## config.mk

```make
export PLATFORM = asap7
export DESIGN_NAME = elm_seq
export DESIGN_NICKNAME = d
export VERILOG_FILES = /design/src/rtl/elm_pkg.sv /design/src/rtl/elm_seq_dly.sv /design/src/rtl/elm_seq.sv
export SDC_FILE = /design/constraint.sdc
export NUM_CORES = 2
export LEC_CHECK = 0
export BUFFER_PORTS_ARGS = -buffer_cell BUFx2_ASAP7_75t_R
export CELL_PAD_IN_SITES_DETAIL_PLACEMENT = 1
export CELL_PAD_IN_SITES_GLOBAL_PLACEMENT = 2
export CORE_ASPECT_RATIO = 1.2
export CORE_MARGIN = 1.5
export CORE_UTILIZATION = 42
export CORNER = TC
export CTS_CLUSTER_SIZE = 24
export DETAILED_ROUTE_END_ITERATION = 7
export PLACE_DENSITY = 0.88
export SLEW_MARGIN = 20
export SYNTH_ARGS = -nofsm -noshare
export SYNTH_HDL_FRONTEND = slang
export SYNTH_SLANG_ARGS = --single-unit
```

## constraint.sdc

```tcl
# times in ps, capacitances in fF
create_clock -name clk -period 360 [get_ports clk]
set_input_delay 0 -clock clk [delete_from_list [all_inputs] [get_ports clk]]
set_output_delay 0 -clock clk [all_outputs]
set_load 5 [all_outputs]
```

## src/rtl/elm_pkg.sv

```systemverilog
// ---------------------------------------------------------------------------
// elm_pkg -- shared definitions for the Elm configuration sequencer.
//
// Contents:
//   - datapath / config-word widths
//   - config word layout (conf_t) and select bundle layout (sel_t)
//   - sequencer state enum
//   - allowed range of the write latency
// ---------------------------------------------------------------------------
package elm_pkg;

  localparam int DATA_WIDTH  = 16;   // Elm datapath width
  localparam int CONF_WIDTH  = 32;   // config word width (layout is fixed)
  localparam int SEL_WIDTH   = 16;   // select bundle width
  localparam int REP_WIDTH   = 8;    // repeat-count field width
  localparam int CONF_USED_W = 27;   // bits [26:0] carry meaning, [31:27] reserved

  // Config word field offsets
  localparam int SEL_LSB   = 0;
  localparam int REP_LSB   = 16;
  localparam int INC_R_BIT = 24;
  localparam int INC_W_BIT = 25;
  localparam int LAST_BIT  = 26;

  // Select bundle field offsets
  localparam int M_MUX1_LSB = 0;
  localparam int M_MUX2_LSB = 2;
  localparam int A_MUX1_BIT = 4;
  localparam int A_MUX2_LSB = 5;
  localparam int A1_BIT     = 7;
  localparam int A2_BIT     = 8;
  localparam int V_LINE_LSB = 9;
  localparam int H_LINE_LSB = 11;
  localparam int RAM_I_LSB  = 13;
  localparam int WE_BIT     = 15;

  // Write latency bounds
  localparam int WRLAT_MIN = 1;
  localparam int WRLAT_MAX = 7;

  // Select bundle, MSB first (matches the offsets above)
  typedef struct packed {
    logic       we;
    logic [1:0] ram_i;
    logic [1:0] h_line;
    logic [1:0] v_line;
    logic       a2;
    logic       a1;
    logic [1:0] a_mux2;
    logic       a_mux1;
    logic [1:0] m_mux2;
    logic [1:0] m_mux1;
  } sel_t;

  // Meaningful part of a config word, MSB first (bits [26:0])
  typedef struct packed {
    logic                 last;
    logic                 inc_w;
    logic                 inc_r;
    logic [REP_WIDTH-1:0] rep;
    sel_t                 sel;
  } conf_t;

  typedef enum logic [1:0] {
    ST_IDLE  = 2'd0,
    ST_FETCH = 2'd1,
    ST_RUN   = 2'd2,
    ST_DRAIN = 2'd3
  } state_t;

endpackage

```

## src/rtl/elm_seq_dly.sv

```systemverilog
// ---------------------------------------------------------------------------
// elm_seq_dly -- DEPTH-stage shift register with synchronous clear.
// Carries the write controls so each write lines up with the Elm pipeline.
//
// Ports:
//   clk   in   clock
//   i_clr in   synchronous clear of every stage
//   i_d   in   W  data entering stage 0
//   o_q   out  W  data leaving the last stage (DEPTH cycles after i_d)
// ---------------------------------------------------------------------------
module elm_seq_dly #(
  parameter int W     = 9,
  parameter int DEPTH = 2
) (
  input  logic         clk,
  input  logic         i_clr,
  input  logic [W-1:0] i_d,
  output logic [W-1:0] o_q
);

  logic [W-1:0] r_sr [DEPTH];

  always_ff @(posedge clk) begin
    if (i_clr) begin
      for (int i = 0; i < DEPTH; i++) begin
        r_sr[i] <= '0;
      end
    end else begin
      r_sr[0] <= i_d;
      for (int i = 1; i < DEPTH; i++) begin
        r_sr[i] <= r_sr[i-1];
      end
    end
  end

  assign o_q = r_sr[DEPTH-1];

endmodule

```

## src/rtl/elm_seq.sv

```systemverilog
// ---------------------------------------------------------------------------
// elm_seq -- configuration-driven sequencer for one Elm processing element.
//
// A local config memory holds micro-words. After start, each word is fetched
// (one bubble cycle), then executed rep+1 times, driving the Elm selects and
// data-memory addresses. Write enable / write address go through a WrLat-deep
// delay line so each write lands on the data computed for its step.
//
// Optional feature: define ELM_SEQ_PERF_EN to get a saturating busy-cycle
// counter on perf_cnt; otherwise perf_cnt is tied to 0.
//
// Ports:
//   clk, rst            clock, synchronous active-high reset
//   start, pc_base      begin program at pc_base (sampled only in IDLE)
//   r_base, w_base      initial read / write addresses
//   abort               stop issuing, then drain pending writes
//   cfg_we/waddr/wdata  config memory write port (accepted only in IDLE)
//   busy, done          busy FETCH..DRAIN; done pulses on return to IDLE
//   cfg_err             sticky: config write attempted while busy
//   sel_o               Elm select bundle (sel_t layout)
//   r_addr              Elm read address
//   w_addr, we_ram      Elm write address / enable, delayed by WrLat
//   perf_cnt            busy-cycle counter
//   dbg_state           current sequencer state (state_t encoding)
//
// Control inputs are single-cycle level samples, not handshakes: start is
// acted on only when the sequencer is IDLE and is silently ignored otherwise;
// cfg_we is accepted only in IDLE, and a cfg_we while busy is dropped and
// flagged on cfg_err.
// ---------------------------------------------------------------------------
module elm_seq
  import elm_pkg::*;
#(
  parameter int AddrDMEM  = 8,
  parameter int AddrCMEM  = 6,
  parameter int ConfWidth = 32,
  parameter int WrLat     = 2
) (
  input  logic                 clk,
  input  logic                 rst,
  input  logic                 start,
  input  logic [AddrCMEM-1:0]  pc_base,
  input  logic [AddrDMEM-1:0]  r_base,
  input  logic [AddrDMEM-1:0]  w_base,
  input  logic                 abort,
  input  logic                 cfg_we,
  input  logic [AddrCMEM-1:0]  cfg_waddr,
  input  logic [ConfWidth-1:0] cfg_wdata,
  output logic                 busy,
  output logic                 done,
  output logic                 cfg_err,
  output logic [15:0]          sel_o,
  output logic [AddrDMEM-1:0]  r_addr,
  output logic [AddrDMEM-1:0]  w_addr,
  output logic                 we_ram,
  output logic [15:0]          perf_cnt,
  output logic [1:0]           dbg_state
);

  if (WrLat < WRLAT_MIN || WrLat > WRLAT_MAX) begin : g_bad_wrlat
    $error("elm_seq: WrLat out of range 1..7");
  end
  if (ConfWidth != CONF_WIDTH) begin : g_bad_conf
    $error("elm_seq: ConfWidth must be 32");
  end

  localparam logic [2:0] DRAIN_LAST = 3'(WrLat - 1);

  state_t              r_state;
  state_t              w_state_nxt;
  logic [AddrCMEM-1:0] r_pc;
  logic [AddrDMEM-1:0] r_raddr;
  logic [AddrDMEM-1:0] r_wcnt;
  logic [REP_WIDTH-1:0] r_cnt;
  logic [2:0]          r_drain_cnt;
  logic                r_done;
  logic                r_cfg_err;
  conf_t               r_word;
  logic [CONF_USED_W-1:0] r_cmem [2**AddrCMEM];

  sel_t                w_sel;
  logic                w_issue_we;
  logic                w_last_step;
  logic                w_prog_end;
  logic                w_drain_exit;
  logic                w_cfg_ok;
  logic                w_unused_rsvd;
  logic [AddrDMEM:0]   w_dly_in;
  logic [AddrDMEM:0]   w_dly_out;

  // Reserved config bits are never stored.
  assign w_unused_rsvd = ^cfg_wdata[ConfWidth-1:CONF_USED_W];

  assign w_cfg_ok    = cfg_we && (r_state == ST_IDLE);
  assign w_last_step = (r_cnt == r_word.rep);
  // Running off the end of config memory ends the program like a last word.
  assign w_prog_end  = r_word.last || (r_pc == '1);

  // ---------------------------------------------------------------------
  // Next-state and per-cycle issue
  // ---------------------------------------------------------------------
  always_comb begin
    w_state_nxt  = r_state;
    w_sel        = '0;
    w_issue_we   = 1'b0;
    w_drain_exit = 1'b0;
    case (r_state)
      ST_IDLE: begin
        if (start) w_state_nxt = ST_FETCH;
      end
      ST_FETCH: begin
        w_state_nxt = abort ? ST_DRAIN : ST_RUN;
      end
      ST_RUN: begin
        w_sel      = r_word.sel;
        w_issue_we = r_word.sel.we;
        if (abort) begin
          w_state_nxt = ST_DRAIN;
        end else if (w_last_step) begin
          w_state_nxt = w_prog_end ? ST_DRAIN : ST_FETCH;
        end
      end
      ST_DRAIN: begin
        if (r_drain_cnt == DRAIN_LAST) begin
          w_state_nxt  = ST_IDLE;
          w_drain_exit = 1'b1;
        end
      end
      default: w_state_nxt = ST_IDLE;
    endcase
  end

  // ---------------------------------------------------------------------
  // State, program counter, address counters, status
  // ---------------------------------------------------------------------
  always_ff @(posedge clk) begin
    if (rst) begin
      r_state     <= ST_IDLE;
      r_pc        <= '0;
      r_raddr     <= '0;
      r_wcnt      <= '0;
      r_cnt       <= '0;
      r_drain_cnt <= '0;
      r_done      <= 1'b0;
      r_cfg_err   <= 1'b0;
    end else begin
      r_state <= w_state_nxt;
      r_done  <= w_drain_exit;

      if (cfg_we && (r_state != ST_IDLE)) r_cfg_err <= 1'b1;

      if (r_state == ST_DRAIN) r_drain_cnt <= r_drain_cnt + 3'd1;
      else                     r_drain_cnt <= '0;

      case (r_state)
        ST_IDLE: begin
          if (start) begin
            r_pc      <= pc_base;
            r_raddr   <= r_base;
            r_wcnt    <= w_base;
            r_cfg_err <= 1'b0;
          end
        end
        ST_FETCH: begin
          r_cnt <= '0;
        end
        ST_RUN: begin
          // The step issued this cycle uses the current addresses; advance after.
          if (r_word.inc_r) r_raddr <= r_raddr + 1'b1;
          if (r_word.inc_w) r_wcnt  <= r_wcnt + 1'b1;
          r_cnt <= r_cnt + 1'b1;
          if (!abort && w_last_step && !w_prog_end) r_pc <= r_pc + 1'b1;
        end
        default: ;
      endcase
    end
  end

  // ---------------------------------------------------------------------
  // Config memory: single write port, synchronous read in FETCH.
  // Contents are deliberately not reset.
  // ---------------------------------------------------------------------
  always_ff @(posedge clk) begin
    if (w_cfg_ok) r_cmem[cfg_waddr] <= cfg_wdata[CONF_USED_W-1:0];
    if (r_state == ST_FETCH) r_word <= conf_t'(r_cmem[r_pc]);
  end

  // ---------------------------------------------------------------------
  // Write delay line: {issue we, write counter}. Reset flushes pending writes.
  // ---------------------------------------------------------------------
  assign w_dly_in = {w_issue_we, r_wcnt};

  elm_seq_dly #(
    .W     (AddrDMEM + 1),
    .DEPTH (WrLat)
  ) u_dly (
    .clk   (clk),
    .i_clr (rst),
    .i_d   (w_dly_in),
    .o_q   (w_dly_out)
  );

  // ---------------------------------------------------------------------
  // Optional busy-cycle counter
  // ---------------------------------------------------------------------
`ifdef ELM_SEQ_PERF_EN
  logic [15:0] r_perf;
  always_ff @(posedge clk) begin
    if (rst) begin
      r_perf <= '0;
    end else if ((r_state == ST_IDLE) && start) begin
      r_perf <= '0;
    end else if ((r_state != ST_IDLE) && (r_perf != 16'hFFFF)) begin
      r_perf <= r_perf + 16'd1;
    end
  end
  assign perf_cnt = r_perf;
`else
  assign perf_cnt = 16'd0;
`endif

  assign busy      = (r_state != ST_IDLE);
  assign done      = r_done;
  assign cfg_err   = r_cfg_err;
  assign sel_o     = w_sel;
  assign r_addr    = r_raddr;
  assign we_ram    = w_dly_out[AddrDMEM];
  assign w_addr    = w_dly_out[AddrDMEM-1:0];
  assign dbg_state = r_state;

endmodule

```

==> summary.md <==
| Metric | Value |
|---|---|
| TritonCTS Buffers | `between 90 and 100` |
| CP Class | `reg -> reg` |
| Vias after detailed routing | `86.85k` |
| Largest net degree at the start of global routing | `64` |
| Most numerous cell in the Yosys netlist | `AO21x1` |
| Fin crit period | `just over 400 ps` |
| Synth top area cells | `DFFHQNx1 (44%), AO21x1 (14%), NOR2x1 (13%)` |
| HPWL Detailed | `22450 um` |
| Synth top area share | `between 40% and 50%` |
| Post-synth ARST share | `0%` |
| Worst-Margin Slew | `between 150 and 200 ps` |
| Antenna Nets Post-Route | `0` |
| Internal | `around 14 mW` |
| Rel. slew slack | `~41%` |
| Outcome | `finished, violations left` |
| R2R Path End | `r_word[11]` |
| MaxCap Viol Count | `0` |
| Delay-heaviest family, CP | `buffers and inverters` |
| Clk sinks | `1810` |
| I/O pins | `around 120` |
| Reg2Reg Depth | `10` |
| Post-synthesis register bit count | `around 1.8k` |
| Crit path launch | `r_pc[0]` |
| Yosys cell types | `36` |
| CP required | `458 ps` |
| Crit path top cell by count | `BUFx12f` |
| Main flop type after synthesis | `DFFHQNx1` |
| Clk root buf | `BUFx16f` |
| First-pass GRT wire length | `between 40000 and 50000 um` |
| Reg2reg start | `r_pc[0]` |
| CP endpoint | `r_word[11]` |
| Initial Util | `approximately 42%` |
| Initial DRC Count | `roughly 2.1k` |
| Die H | `around 61 um` |
| HP Class | `in -> reg` |
| Max frequency | `between 2000 and 2500 MHz` |
| Final wirelength | `approximately 35000 um` |
| Clock network fraction of total power | `around 27%` |
| Number of diodes | `0` |
| Vias in the first global route | `~78k` |
| Rows | `about 220` |
| Worst setup margin | `-53.88 ps` |
| Tcrit/Tclk final | `115.0%` |
| Flop pwr share | `a little under half` |
| Net Sw Frac | `around 28%` |
| Switching power | `roughly 5.7 mW` |
| CP arrival | `roughly 510 ps` |
| PwrDens | `~15000 nW/um2` |
| Hold Worst Slack | `19.14 ps` |
| Fillers | `~17k` |
| DRC | `0` |
| Max H-tree Level | `3` |
| Routability cong. | `about 0.60` |
| Hold wc startpoint | `cfg_wdata[6]` |
| Crit path max fanout | `11` |
| Total Die Area | `between 3000 and 4000 um2` |
| Violated checks | `negative setup slack` |
| Post-synth top cells | `AO21x1 (1941), DFFHQNx1 (1810), NOR2x1 (1771)` |
| Max Buffers Root-to-Sink | `3` |
| Vias per inst | `about 8.4` |
| Share of layout cells above drive strength 1 | `23.27%` |
| Core Region | `2824 um2` |
| Fin area | `roughly 1300 um2` |
| CTS tree | `built` |
| GR Overflow Total | `0` |
| Placed standard-cell area | `around 1200 um2` |
| Final Slew Violations | `0` |
| Die X | `51.69 um` |
| Layout Nets | `9822` |
| Skew-Pair Late Insertion Delay | `around 110 ps` |
| Synthesized instance count | `9499` |
| Sequential area share after synthesis | `between 40 and 50%` |
| Synth warn | `1` |
| CP peak stage delay | `around 77 ps` |
| R2R Setup Slk | `-54 ps` |
| Dpl cells | `between 9k and 10k` |
| Fin cells | `slightly above 10k` |
| DP Worst Slack | `-63.45 ps` |
| Routed len/inst | `between 3 and 4 um` |
| RSZ-0062 raised after global routing | `true` |
| Logic pwr share | `approximately 28%` |
| Buffers on Ports | `97` |
| Tot GR Track Use | `12.58%` |
| Post-synthesis cell area | `around 1200 um2` |
| Final Core Density | `around 47%` |
| DRT Pass-1 Iters | `4` |
| Slowest-stage cell, CP | `DFFHQNx3` |
| CP startpoint kind | `flop` |
| Syn_area_per_cell | `between 0.1 and 0.15 um2` |
| WP depth | `10` |
| Setup violators final | `33` |
| Leakage power figure | `~1300 nW` |
| Skew final | `about 15 ps` |
| Buf/Inv on CP | `5` |
| Most area-hungry cell type in the Yosys netlist | `DFFHQNx1` |
| Worst Setup End Kind | `flop` |
| Worst vdd ir | `around 12 mV` |
| P&R area growth vs syn | `10.52%` |
| Crit-path cells | `BUFx12f > INVx13 > BUFx12f > BUFx12f > BUFx6f > OA211x2 > OR4x1 > AO22x2 > OR3x1 > OA211x2` |
| CTS clk-pin slew, worst paths | `~17 ps` |
| Final hold vios | `0` |
==> placed cells by master (no fill, tap or decap), types with 13 or more instances in the layout <==
| master | netlist | layout |
|---|---|---|
| BUFx10 | 0 | 37 |
| OAI21x1 | 31 | 31 |
| BUFx2 | 842 | 418 |
| AO22x1 | 37 | 21 |
| BUFx12f | 1 | 79 |
| BUFx4f | 6 | 48 |
| NOR2x1 | 1771 | 1762 |
| BUFx3 | 82 | 312 |
| AO221x1 | 24 | 22 |
| BUFx24 | 0 | 111 |
| AND4x2 | 0 | 16 |
| NAND2x1 | 885 | 880 |
| OR4x1 | 158 | 158 |
| AOI21x1 | 27 | 28 |
| DFFHQNx1 | 1810 | 1806 |
| OA21x2 | 45 | 45 |
| AO32x1 | 18 | 18 |
| AND2x4 | 2 | 13 |
| INVx1 | 663 | 658 |
| AO33x2 | 67 | 67 |
| BUFx6f | 7 | 208 |
| TIELOx1 | 1 | 16 |
| AND4x1 | 32 | 16 |
| OR3x1 | 71 | 71 |
| AO22x2 | 0 | 16 |
| OA211x2 | 600 | 600 |
| OAI22x1 | 58 | 58 |
| AND3x1 | 56 | 51 |
| INVx3 | 1 | 13 |
| AO21x1 | 1941 | 1937 |
| AND2x2 | 220 | 208 |
==> how the worst min path moves through the flow <==
stage | cells past startpoint | end | slack, ps
6_report | 5 | r_cmem[50][6] | 19
5_1_grt | 5 | r_cmem[50][6] | 5
2_1_floorplan | 1 | dbg_state[1] | 19
3_5_place_dp | 2 | r_cmem[3][7] | 40
4_1_cts | 10 | r_pc[3] | 0.2
3_3_place_gp | 2 | r_cmem[7][7] | 40
==> metrics by stage <==
| step | total power, mW | setup TNS, ps |
|---|---|---|
| 3_3_place_gp | 14.24 | -989.6 |
| 3_5_place_dp | 14.32 | -984.9 |
| 6_report | 20.13 | -1222 |
| 5_1_grt | 20.55 | -1347 |
| 4_1_cts | 20.00 | -928.2 |
| 2_1_floorplan | 13.36 | 0 |
==> registers in the layout (all words and copies together) (netlist names) <==
register,count
r_drain_cnt,3
done,1
r_addr,8
r_wcnt,8
dbg_state,2
r_word,27
r_cnt,8
r_cmem,1728
cfg_err,1
r_pc,6
u_dly.r_sr,18
==> layout make-up <==
| cell class | instances | area, um2 | area share (%) |
|---|---|---|---|
| Sequential cell | 1810 | 527.9 | 39.97 |
| Multi-Input combinational cell | 6085 | 569.8 | 43.14 |
| Tap cell | 538 | 15.69 | 1.188 |
| Timing Repair Buffer | 1083 | 121.7 | 9.218 |
| Tie cell | 16 | 0.6998 | 0.05299 |
| Timing Repair inverter | 1 | 0.1458 | 0.01104 |
| Clock buffer | 151 | 52.90 | 4.005 |
| Inverter | 665 | 29.39 | 2.226 |
| Clock inverter | 22 | 2.479 | 0.1877 |
==> metal layers <==
metal | vias up | GRT usage [%] | share of wire [%] | routed length, um
M1 | 31850 | - | - | -
M7 | - | 0.07963 | 0.094 | 33
M3 | 4922 | 27.05 | 50 | 17540
M2 | 49640 | 29.28 | 37 | 12860
M6 | 5 | 0 | 0.037 | 13
M4 | 417 | 2.345 | 11 | 3685
M5 | 9 | 2.052 | 2.3 | 805
==> cells by family (layout without fill, tap and decap cells) <==
kind of cell / Yosys count / count (layout) / share of synthesized area [%]
AOI/OAI and AO/OA: 2855 / 2856 / 23.51
DFF: 1810 / 1810 / 44.17
xor gates and xnor gates: 11 / 11 / 0.1476
buffers and inverters: 1604 / 1922 / 8.351
other: 1 / 16 / 0.003660
and+or+nand+nor: 3218 / 3218 / 23.83
==> power groups by stage <==
stage                     combinational (mW)  clock (mW)  sequential, mW
after floorplan                         4.23           0            9.12
after global placement                  5.00           0            9.24
after detailed placement                5.06           0            9.26
after CTS                               5.44        5.49            9.08
after global routing                    5.77        5.65            9.13
final                                   5.57        5.48            9.08
==> tightest hold or removal path, stage by stage <==
cell and delay (ps):
BUFx2 15, BUFx2 17, BUFx2 17, BUFx2 33, AO21x1 38
==> timing repair <==
item,CTS,global route
gates cloned,19,8
hold buffers,305,2
gates resized for setup,227,98
setup endpoints to repair,74,86
setup buffers,76,24
pin swaps,59,51
endpoints found under the hold margin,1615,13
Power figures use the tool's default switching activity.
